$ cat src/rtl/pwm_multi_channel.sv
// Multi-channel PWM generator with one shared period counter.
// Every channel has its own duty and output polarity. A duty write is held in
// a per-channel shadow register. It moves into the active register only at a
// period boundary, or on any idle cycle, so a period never shows a mix of two
// duties.
module pwm_multi_channel #(
   parameter int NUM_CH = 4,
   parameter int DUTY_W = 8,
   parameter int PERIOD = 100
) (
   input  logic              clk,
   input  logic              reset,
   input  logic              en,
   input  logic              wr_valid,
   input  logic [3:0]        wr_ch,
   input  logic [DUTY_W-1:0] wr_duty,
   input  logic [NUM_CH-1:0] polarity,
   output logic [NUM_CH-1:0] pwm_out,
   output logic              period_tick
);

   localparam logic [DUTY_W-1:0] PERIOD_V = DUTY_W'(PERIOD);
   localparam logic [DUTY_W-1:0] LAST_CNT = DUTY_W'(PERIOD - 1);

   logic [DUTY_W-1:0] cnt;
   logic [DUTY_W-1:0] active [NUM_CH];
   logic [DUTY_W-1:0] shadow [NUM_CH];
   logic [NUM_CH-1:0] pending;
   logic              wrap;
   logic              apply;

   // Saturate a requested duty to a full period (constant active level).
   function automatic logic [DUTY_W-1:0] clamp_duty(input logic [DUTY_W-1:0] d);
      return (d > PERIOD_V) ? PERIOD_V : d;
   endfunction

   // Shadow-to-active transfer happens at the wrap, and on every idle cycle.
   assign wrap  = (cnt == LAST_CNT);
   assign apply = !en || wrap;

   // Shared period counter and boundary pulse; idle holds the counter at 0.
   always_ff @(posedge clk) begin
      if (reset) begin
         cnt         <= '0;
         period_tick <= 1'b0;
      end else begin
         period_tick <= en && wrap;
         if (apply) begin
            cnt <= '0;
         end else begin
            cnt <= cnt + 1'b1;
         end
      end
   end

   // Per-channel shadow/active duty registers. A write on a transfer cycle
   // only reaches the shadow and stays pending until the next transfer.
   always_ff @(posedge clk) begin
      if (reset) begin
         pending <= '0;
         for (int ch = 0; ch < NUM_CH; ch++) begin
            active[ch] <= '0;
            shadow[ch] <= '0;
         end
      end else begin
         for (int ch = 0; ch < NUM_CH; ch++) begin
            if (apply && pending[ch]) begin
               active[ch] <= shadow[ch];
            end
            if (wr_valid && (wr_ch == 4'(ch))) begin
               shadow[ch]  <= clamp_duty(wr_duty);
               pending[ch] <= 1'b1;
            end else if (apply) begin
               pending[ch] <= 1'b0;
            end
         end
      end
   end

   // Registered outputs: the compare runs one cycle behind the counter.
   // When idle, each output holds its inactive level.
   always_ff @(posedge clk) begin
      if (reset) begin
         pwm_out <= '0;
      end else if (!en) begin
         pwm_out <= polarity;
      end else begin
         for (int ch = 0; ch < NUM_CH; ch++) begin
            pwm_out[ch] <= polarity[ch] ^ (cnt < active[ch]);
         end
      end
   end

endmodule

$ cat config.mk
export PLATFORM = ihp-sg13g2
export DESIGN_NAME = pwm_multi_channel
export DESIGN_NICKNAME = d
export VERILOG_FILES = /design/src/rtl/pwm_multi_channel.sv
export SDC_FILE = /design/constraint.sdc
export NUM_CORES = 1
export LEC_CHECK = 0
export BUFFER_PORTS_ARGS = -buffer_cell sg13g2_buf_1
export CAP_MARGIN = 20
export CORE_MARGIN = 18
export CORE_UTILIZATION = 59
export CTS_CLUSTER_SIZE = 6
export DETAILED_ROUTE_END_ITERATION = 10
export PLACE_DENSITY = 0.81
export SETUP_SLACK_MARGIN = 0.1
export SLEW_MARGIN = 20
export SYNTH_ARGS = -nofsm -noshare
export SYNTH_HDL_FRONTEND = slang
export SYNTH_SLANG_ARGS = --single-unit
$ cat constraint.sdc
create_clock -name clk -period 1.4 [get_ports clk]
set_input_delay 0.28 -clock clk [delete_from_list [all_inputs] [get_ports clk]]
set_output_delay 0.28 -clock clk [all_outputs]
set_load 0.01 [all_outputs]
==> results of run 1 <==
area by class of cell:
type	count	area share
Tie cell	73	0.07002
Clock buffer	17	0.05180
Timing Repair Buffer	46	0.04484
Clock inverter	7	0.005036
Sequential cell	73	0.4727
Multi-Input combinational cell	282	0.3448
Inverter	15	0.01079
state kept, by name, indices dropped and copies added, names as in the netlist:
name,flops
shadow,28
cnt,8
active,28
period_tick,1
pwm_out,4
pending,4
kinds of logic after synthesis:
logic type                count (synthesis)  share of synthesized area
DFF                                      73                     0.5434
buffers and inverters                    34                    0.05900
and+or+nand+nor                         180                     0.2341
AOI/OAI and AO/OA                        91                     0.1359
xor gates and xnor gates                  7                    0.01544
other                                     1                   0.001103
muxes                                     4                    0.01103
power by group:
part	internal, mW	switching, mW	total [mW]
clock network	0.874	0.547	1.42
logic	0.0394	0.0999	0.139
registers	2.84	0.00727	2.85
total	3.76	0.654	4.41
worst max-delay path: stages, from the launching register on:
cell	delay, ps
dfrbpq_1	240
buf_1	140
nand2b_1	120
a221oi_1	150
o21ai_1	80
a221oi_1	170
mux2_1	190
path summary, 6_finish.rpt:
| check | startpoint | to | cells after the start | slack, ps |
|---|---|---|---|---|
| max | cnt[2] | pwm_out[3] | 6 | 190 |
| min | polarity[3] | pwm_out[3] | 3 | 180 |
| max reg2reg | cnt[2] | pwm_out[3] | 6 | 190 |
| min reg2reg | shadow[2][1] | shadow[2][1] | 2 | 280 |
cell usage after synthesis:
library cell	count	area (sq um)
nand2_1	68	493.5
xnor2_1	5	72.58
o21ai_1	43	390.1
dfrbpq_1	73	3576
a221oi_1	9	130.6
nor2_1	19	137.9
nand2b_1	24	217.7
mux2_1	4	72.58
nor3_2	1	16.33
buf_8	7	165.1
nand3b_1	4	50.80
a21oi_1	34	308.4
tiehi	1	7.258
a21o_1	4	50.80
nor3_1	2	18.14
nand2_2	8	87.09
nand3_1	32	290.3
buf_4	2	29.03
nand4_1	4	43.55
nor4_2	1	21.77
buf_2	1	9.072
buf_1	8	58.06
xor2_1	2	29.03
nor2b_1	13	117.9
and2_1	2	18.14
nor2b_2	1	12.70
a21o_2	1	14.52
inv_1	15	81.65
and4_1	1	14.52
buf_16	1	45.36
layer usage:
layer | vias up | GRT usage | part of all wire
Metal3 | 75 | 0.1229 | 0.43
Metal2 | 1302 | 0.2064 | 0.52
Metal4 | 5 | 0.001872 | 0.043
Metal1 | 1556 | - | -
Metal5 | - | 0 | 0.0049
stage by stage:
step                      std cells  hold WS, ps  power (mW)    util  cell area (sq um)
after floorplan                 462        262.6       2.982       -               7103
after global placement          489        272.1       3.009  0.6651               7136
after detailed placement        489        276.5       3.012  0.6651               7136
after CTS                       513        167.8       4.434  0.7052               7566
after global routing            513        169.5       4.547  0.7052               7566
final                           513        182.8       4.411  0.7052               7566
cells in the final DEF (no fill, tap or decap), types with 2 or more instances in the layout:
cell type / count
a21o_1: 4
a21oi_1: 34
a221oi_1: 9
and2_1: 2
buf_1: 43
buf_2: 3
buf_8: 16
dfrbpq_1: 73
inv_1: 22
mux2_1: 4
nand2_1: 68
nand2_2: 8
nand2b_1: 24
nand3_1: 32
nand3b_1: 4
nand4_1: 4
nor2_1: 19
nor2b_1: 13
nor3_1: 2
o21ai_1: 43
tiehi: 73
xnor2_1: 5
xor2_1: 2
==> summary.md, run 1 <==
The logs give 4670 um for the routed length on Metal3 and 0.08028 for the total routing resource utilization after global routing. From left edge to right edge, the die measures 141.6 um. The run gives 8513 um as the detailed placer's ending HPWL.

After detailed routing, the number of remaining DRC violations is 0. For the pin with the worst max-slew slack, the measured transition is 326.1 ps. After synthesis the cells add up to 6581 sq um.

The type of the most critical hold path is in2reg. IR analysis of the VDD net gives a maximum drop of 18.01 mV. The die covers 20050 sq um. Counting along the longest clock path gives a buffer depth of 2. In this run the static leakage power is 229.9 nW. The tools report the number of nets with antenna violations after detailed routing as 0. Setup repair after global routing left no endpoint under its margin.

The mean cell area of the mapped netlist was 16.87 sq um; the clock net sink count was 73. The clock-pin slew reported for the worst setup and hold paths after clock tree synthesis came out at 30 ps. The initial standard-cell utilization of the core was 0.6134.

The run gives 0 as the number of setup buffers added after CTS. The number of placed I/O pins was 25. Input and output buffers added on the ports amount to 24. The well tap count came out at 0.

In this run the number of H-tree levels came out at 4. The number of antenna violations at the first check in global routing was 0; the first-pass iteration count of the detailed router was 4. The count of final hold-check violations is 0.

The row count was 27; the sum of routed wire segments on Metal2 was 5722 um. For the via count of the first global-routing pass, the log shows 2993. Adding up every negative setup slack in the final design gives 0 ps. Entering global routing, the biggest net connects 17 pins.

The tools report the area of the multi-input gates as 2609 sq um. The max-fanout violation count is 1. The synthesized netlist contains 30 unique library cells. The required time reported for the critical path endpoint is 1610 ps, and the via-per-instance ratio is 5.727.

For the relative slew slack, the log shows 0.8699. Based on the critical path, the design can be clocked at up to 825.8 MHz. For this run the aggregate overflow at the end of global routing stands at 0. Dividing total power by cell area gives a power density of 582.9 nW/um^2. The root buffer cell was buf_4.

The smallest clock period supported by the final layout is computed as 1211 ps. Share of the cycle needed by the critical path after routing: 0.8650. The placeable core region was 10730 sq um. The area growth from synthesis to layout was 14.97%. The post-cts hold buffer count was 0. The critical path class is reg2reg.

Once the clock tree was built, the resizer swapped 0 gates to a different size. The first global-routing pass estimated 17820 um of wire. Clock tree synthesis inserted a total of 17 buffers.

The final weighted congestion in routability-driven placement is 0.5245, and the number of synthesized register bits is 73. The die boundary height came out at 141.6 um. The total length of routed Metal4 wires was 465 um. The number of antenna diodes in the final layout is 0. Gate count after technology mapping: 390.

The worst setup path is captured at a register. Setup slack closes at 189.0 ps. The total wirelength of the detailed-routed design was 10910 um; the data arrival time of the critical path was 1420 ps. Setup violations remaining at the end of the flow were counted as 0. The run gives 511 as the number of filler instances in the final layout. The run finished, with violations left. For this block, the via count after detailed routing is 2938. The share of final-layout standard cells stronger than drive strength 1 was 0.06238. The post-detailed-route wirelength per cell came out at 21.27 um. The number of pins exceeding their max-slew limit in the final report is 0. The checks that failed: fanout limit.

TritonCTS built the clock tree. The run gives 0.5434 as the sequential area share after synthesis. The net count reported at finish is 528. For the worst-skew pair, the clock arrives at the later sink with an insertion delay of 330 ps. The worst slack at placement was 191.2 ps. The clock skew was 3.226 ps. For the max-capacitance violation count, the log shows 0. The largest driver fanout on the critical path was 7. The run gives 3576 sq um as the area taken by flip-flops and latches.

The worst setup path is launched from a register. The run gives 1 as the total number of yosys warnings. The detailed router finished its first iteration with 206 violations.
Power figures use the tool's default switching activity.
==> inputs of run 2 (changes only) <==
- CORE_UTILIZATION: 59 -> 35
- PLACE_DENSITY: 0.81 -> default
==> run 2 against run 1 <==
The run still ends with fanout limit unresolved; sequential power barely moved; worst hold slack got worse by 18 ps; die area rose by 49%; total power rose by 0.42%; count of clock-buffer cells in the layout did not move; design area rose by 0.50%; critical endpoint is now active[1][1]; largest cell class unchanged; highest routed layer is now Metal4.
==> summary.md, run 2 (synthesis results as in run 1) <==
Traced cell by cell, the critical path runs through nor4_2 -> a21o_2 -> buf_2 -> buf_1 -> nand3_1 -> a21oi_1. The final cell utilization of the core was 0.4085; the number of antenna diodes was 0. The post-route worst setup slack was 219.7 ps. The number of pins exceeding their max-slew limit in the final report was 0. Portion of total power attributed to the clock network: 0.325. The transition time at the pin with the least slew margin works out to 346.3 ps.

Max-fanout violation count: 1. The die boundary height was 173.1 um; the well tap count was 0. The largest driver fanout on the critical path was 8; the remaining design rule violation count was 0.

The delay of the slowest cell on the worst path is 240 ps. The critical path class is reg2reg. The region available for standard cell placement spans 18620 sq um.

For the worst setup path, the data required time is 1610 ps. The tools report the critical path capture point type as a register. Clock-pin slew was measured on the worst setup and hold paths at 30 ps.

Routability-driven placement finished with a final weighted congestion of 0.5401. The root buffer cell is buf_4. The final sum of negative setup slack was 0 ps. The tools report the total length of routed Metal4 wires as 173 um. The clock net in this run drives a total of 73 sinks. After detailed routing, the average wire length per cell comes to 21.79 um. The net count of the finished layout is 533.

The critical path contains buffers and inverters numbering 2 combined. The run gives 17 as the number of CTS-inserted buffers. After the first detailed-routing iteration, the DRC count stood at 161. The analysis attributes to cell leakage a power of 713.9 nW.

The tools report the worst slack at placement as 173.2 ps. Wire segments on Metal3 add up to 4953 um in the final route. The tools report the total routing resource utilization after global routing as 0.05356. The library cells used most frequently in the layout, excluding fill and tap cells, are dfrbpq_1, tiehi, nand2_1. Buffers placed on the I/O ports in this run total 24. The sequential share of power was 0.643; the internal power consumption was 3.758 mW. The number of antenna violations at the first check in global routing was 0.

The via count of the first global-routing pass is 2931. Maximum clock frequency: 847.2 MHz. Entering global routing, the biggest net connects 17 pins. The tools report the max-capacitance violation count as 0. TritonCTS built the clock tree. Detailed placement finished with a half-perimeter wire length of 9010 um. The first global-routing pass estimated 18280 um of wire.

The share of final-layout standard cells stronger than drive strength 1 was 0.06371. Once layout is complete, the cells apart from fillers number 518. Once the clock tree was built, the setup fixing pass inserted 0 buffers. The share of the cycle needed by the critical path after routing works out to 0.8431. For this run the aggregate overflow at the end of global routing stands at 0. Library cell contributing the largest single delay on the critical path: dfrbpq_1. The design draws 4.429 mW. The path class of the tightest hold or removal check is in2reg.

Maximum vdd drop: 7.931 mV. Sum of routed wire segments on Metal2: 6157 um. Counting along the longest clock path gives a buffer depth of 2.

In this run, placement finished with an instance count of 494. The run gives 0.8619 as the relative slew slack. The tools report the area enclosed by the die boundary as 29970 sq um.

The run finished, with violations left. For the count of final hold-check violations, the log shows 0. The worst setup path is launched from a register. For the data arrival time of the critical path, the log shows 1390 ps. The final reports fail on fanout limit.

The largest registers in the layout are active x28, shadow x28, cnt x8. The H-tree generated during clock tree synthesis spans 4 levels. In this run the remaining antenna-violating nets after routing total 0. The family of cells with the greatest summed delay on the critical path is simple AND/OR/NAND/NOR gates. In this run the power density over the cells is 582.5 nW/um^2.

The logs give 0.032 for the combinational fraction of design power and 2839 for the total number of vias. In this run the core area contains 36 standard-cell rows. The horizontal die dimension is 173.1 um. Before antenna repair, the detailed router went through 4 iterations. The run gives 340 ps as the later-pin clock latency in the skew report. The minimum clock period after layout works out to 1180 ps.

Across the routed clock network, the largest skew measured is 4.281 ps. The via-per-instance ratio is 5.481, and the net switching power of the design is 0.6703 mW. Setup repair after global routing left no endpoint under its margin. The logs give 25 for the number of placed I/O pins and 0 for the final setup violation count.

The initial standard-cell utilization of the core is 0.3535, and the area growth from synthesis to layout is 15.55%. The total wirelength of the detailed-routed design was 11290 um; the proportion of total power due to net switching was 0.1513.
==> run 2: changes by cell type in the layout (fill, tap and decap cells not counted), sizes merged <==
cell	before	now
buf	63	68
==> run 2: worst register-to-register path, delay by kind of cell (launching register included) <==
family / cells / stage delay (ps)
simple gates: 2 / 290
compound gates: 2 / 290
buf+inv: 2 / 250
flops: 1 / 240
==> run 2: path summary, 6_finish.rpt <==
check | startpoint | endpoint | slack (ps) | cells past startpoint
worst max-delay path | cnt[2] | active[1][1] | 220 | 6
worst min-delay path | en | period_tick | 170 | 3
worst max register to register | cnt[2] | active[1][1] | 220 | 6
worst min register to register | shadow[3][4] | shadow[3][4] | 280 | 2
==> run 2: area by class of cell <==
class                           count  area, sq um
Sequential cell                    73         3576
Tie cell                           73        529.8
Multi-Input combinational cell    282         2609
Clock buffer                       17        391.9
Clock inverter                      7        38.10
Inverter                           15        81.65
Timing Repair Buffer               51        377.4
Fill cell                        1173        11010
==> run 2: layer usage <==
metal,vias up,global-route usage,part of all wire
Metal1,1564,-,-
Metal2,1237,0.1371,0.55
Metal3,38,0.08349,0.44
Metal4,0,0,0.015
Metal5,-,0,0
==> run 2: power groups by stage <==
stage / Combinational, mW / Sequential (mW) / Clock [mW]
finish: 0.141 / 2.85 / 1.44
global placement: 0.135 / 2.88 / 0
detailed placement: 0.138 / 2.88 / 0
CTS: 0.139 / 2.85 / 1.47
global route: 0.162 / 2.85 / 1.57
floorplan: 0.106 / 2.88 / 0
==> run 2: what timing repair did <==
action,CTS,global route
hold endpoints to repair,0,0
hold buffers,0,0
setup endpoints to repair,0,3
gates resized for setup,0,1
==> run 2: through the flow <==
step / cell area (sq um) / hold slack [ps]
6_report: 7604 / 165.3
5_1_grt: 7604 / 149.9
4_1_cts: 7602 / 153.6
3_5_place_dp: 7172 / 276.7
3_3_place_gp: 7172 / 271.5
2_1_floorplan: 7103 / 262.6
==> inputs of run 3 (changes only) <==
- clock period: 1.4 -> 1.2 ns (I/O delays scaled with it)
==> run 3 against run 2 <==
The flow still finishes with violations (fanout limit); clock power up 17%; sequential power up 16%; clock skew up 2.4 ps; critical endpoint is now pwm_out[2].
==> summary.md, run 3 (synthesis results as in run 1) <==
Along the worst path, the maximum fanout reaches 3. The design received a total of 0 well taps at floorplan. In the final layout, the registers with the most flip-flops are active x28, shadow x28, cnt x8.

Clock-pin slew reported for the worst setup and hold paths after clock tree synthesis: 30 ps. Initial standard-cell utilization of the core: 0.3535. Buffers inserted to repair hold after CTS numbered 0.

Setup slack on the worst reg-to-reg path comes out at 80 ps. The logs give 17 for the largest net degree at the start of global routing and 6.697 ps for the clock skew. For this run, design rule violations remaining after detail routing come to 0. The first-pass iteration count of the detailed router was 4.

Root buffer cell: buf_4. The worst setup path startpoint was cnt[1]. Leaving out fill and tap cells, the most frequent cell in the layout is tiehi. The logs give 17 for the number of CTS-inserted buffers and 6170 um for the sum of routed wire segments on Metal2.

The global-route congestion overflow total is 0. The number of antenna violations at the first check in global routing came out at 0. Detailed routing inserted a total of 2969 vias. The run finished, with violations left.

In this run the horizontal extent of the chip is 173.1 um. The number of antenna diodes was 0; the leakage power summed over all cells was 699.3 nW. The number of cells on the worst hold path works out to 3.

Counting along the longest clock path gives a buffer depth of 2. The tools report the data arrival time of the critical path as 1340 ps. The critical path goes through buf_8 -> buf_8 -> nand2b_1 -> nand3_1 -> nand4_1 -> a221oi_1 -> mux2_1.

In the layout the commonest cells are tiehi, dfrbpq_1, nand2_1. Among all stages on the critical path, the largest delay is contributed by a221oi_1. The DRC violation total after the first TritonRoute iteration was 204. Counting stages on the worst path, the most repeated cell is buf_8. For the maximum vdd drop, the log shows 9.104 mV. In this run the critical register-to-register path is launched from cnt[1]. Counting the fill cells in the layout gives 1166.

Using the TritonRoute via totals, the vias-per-cell ratio works out to 5.529. TritonCTS built the clock tree. The minimum clock period after layout is 1125 ps, and the first-pass GRT wire length is 18930 um. For the worst setup path, the data required time is 1420 ps. The worst setup path is launched from a register. Based on the critical path, the design can be clocked at up to 889.3 MHz. In this run the remaining antenna-violating nets after routing total 0. The run gives 29970 sq um as the area enclosed by the die boundary. CTS saw 73 sinks. The share of final-layout standard cells stronger than drive strength 1 came out at 0.09870.

The worst setup path is captured at a register. The number of buffers and inverters on the critical path is 2. The via count of the first global-routing pass was 3101. The checks that failed: fanout limit. The worst hold path begins at polarity[3]. Wires add up to 11410 um. Max-fanout violation count: 1. The min-delay analysis places its worst path in the category in2reg. The final cell utilization of the core is 0.4251, and the transition time at the pin with the least slew margin is 288.7 ps. Total length of routed Metal4 wires: 256 um. The placeable core region was 18620 sq um. The family of cells with the greatest summed delay on the critical path is simple AND/OR/NAND/NOR gates.

Setup repair after global routing could not meet its margin everywhere. For this design the top-level I/O count stands at 25. Setup violations remaining at the end of the flow were counted as 0.

The die is 173.1 um tall. The logs give 0 for the max-capacitance violation count and 8912 um for the detailed placer's ending HPWL. Relative to the synthesized area, the layout overhead comes to 20.26%. Highest signal layer in the routed design: Metal4. Count of final hold-check violations: 0.

The tools report the H-tree depth as 4. In this design, the stage delay of the slowest critical-path cell is 210 ps. In this run the tool buffered the top-level ports with 24 buffer cells. The post-detailed-route wirelength per cell is 21.25 um. At the later pin of the worst-skew pair, clock insertion delay measures 330 ps. Final weighted congestion in routability-driven placement: 0.5517. The run gives 552 as the net count reported at finish.

The worst register-to-register path ends at pwm_out[2]. The number of pins exceeding their max-slew limit in the final report was 0. In the final timing run, aggregate negative setup slack is 0 ps. The relative slew slack is 0.8849, and the share of the cycle needed by the critical path after routing is 0.9371. Hold path endpoint: pwm_out[3].

Wire segments on Metal3 add up to 4984 um in the final route. The row count came out at 36. The total routing resource utilization after global routing was 0.05447; the worst reg2reg path depth was 7.

Power spread over the standard cell area amounts to 655.8 nW/um^2. Critical path class: reg2reg.
==> run 3: worst reg2reg max path, delay by kind of cell, from the launching register on <==
kind            cells  stage delay, ps
mux                 1             190
simple gates        3             250
flops               1             200
compound gates      1             210
buf+inv             2             150
==> run 3: what timing repair did <==
action	CTS	global route
setup endpoints to repair	19	34
pin swaps	5	11
setup buffers	9	3
resized for setup	7	15
cloned	0	0
==> run 3: area by class of cell <==
type                       count  area (sq um)  area share
sequential                    73          3582      0.4525
multi-input combinational    282          2615      0.3304
timing repair buffer          70         676.8     0.08551
tie                           73         529.8     0.06694
clock buffer                  17         391.9     0.04952
inverter                      15         81.65     0.01032
clock inverter                 7         38.10    0.004814
==> run 3: routing by layer <==
layer | vias to the layer above | GRT usage
Metal5 | - | 0
Metal4 | 0 | 0
Metal3 | 56 | 0.08531
Metal2 | 1314 | 0.1389
Metal1 | 1599 | -
==> run 3: metrics by stage <==
step / hold slack [ps] / power [mW] / area [sq um] / instances / setup WS, ps
final: 136.3 / 5.190 / 7914 / 537 / 75.49
after global routing: 118.7 / 5.354 / 7914 / 537 / -9.590
after CTS: 124.0 / 5.225 / 7793 / 534 / 43.32
after detailed placement: 276.9 / 3.523 / 7258 / 501 / 14.30
after global placement: 274.5 / 3.519 / 7258 / 501 / 80.80
after floorplan: 262.6 / 3.479 / 7103 / 462 / 216.7
==> run 3: worst max path at each step <==
stage | to | slack, ps | cells past startpoint
3_3_place_gp | pwm_out[1] | 80 | 6
3_5_place_dp | pwm_out[1] | 10 | 6
4_1_cts | pwm_out[1] | 40 | 7
6_report | pwm_out[2] | 80 | 7
2_1_floorplan | pwm_out[0] | 220 | 6
5_1_grt | pwm_out[1] | -10 | 7
==> run 3: power by group <==
| group | internal (mW) | total (mW) | switching (mW) |
|---|---|---|---|
| clock | 1.02 | 1.68 | 0.658 |
| combinational | 0.0664 | 0.186 | 0.120 |
| sequential | 3.32 | 3.32 | 0.00712 |
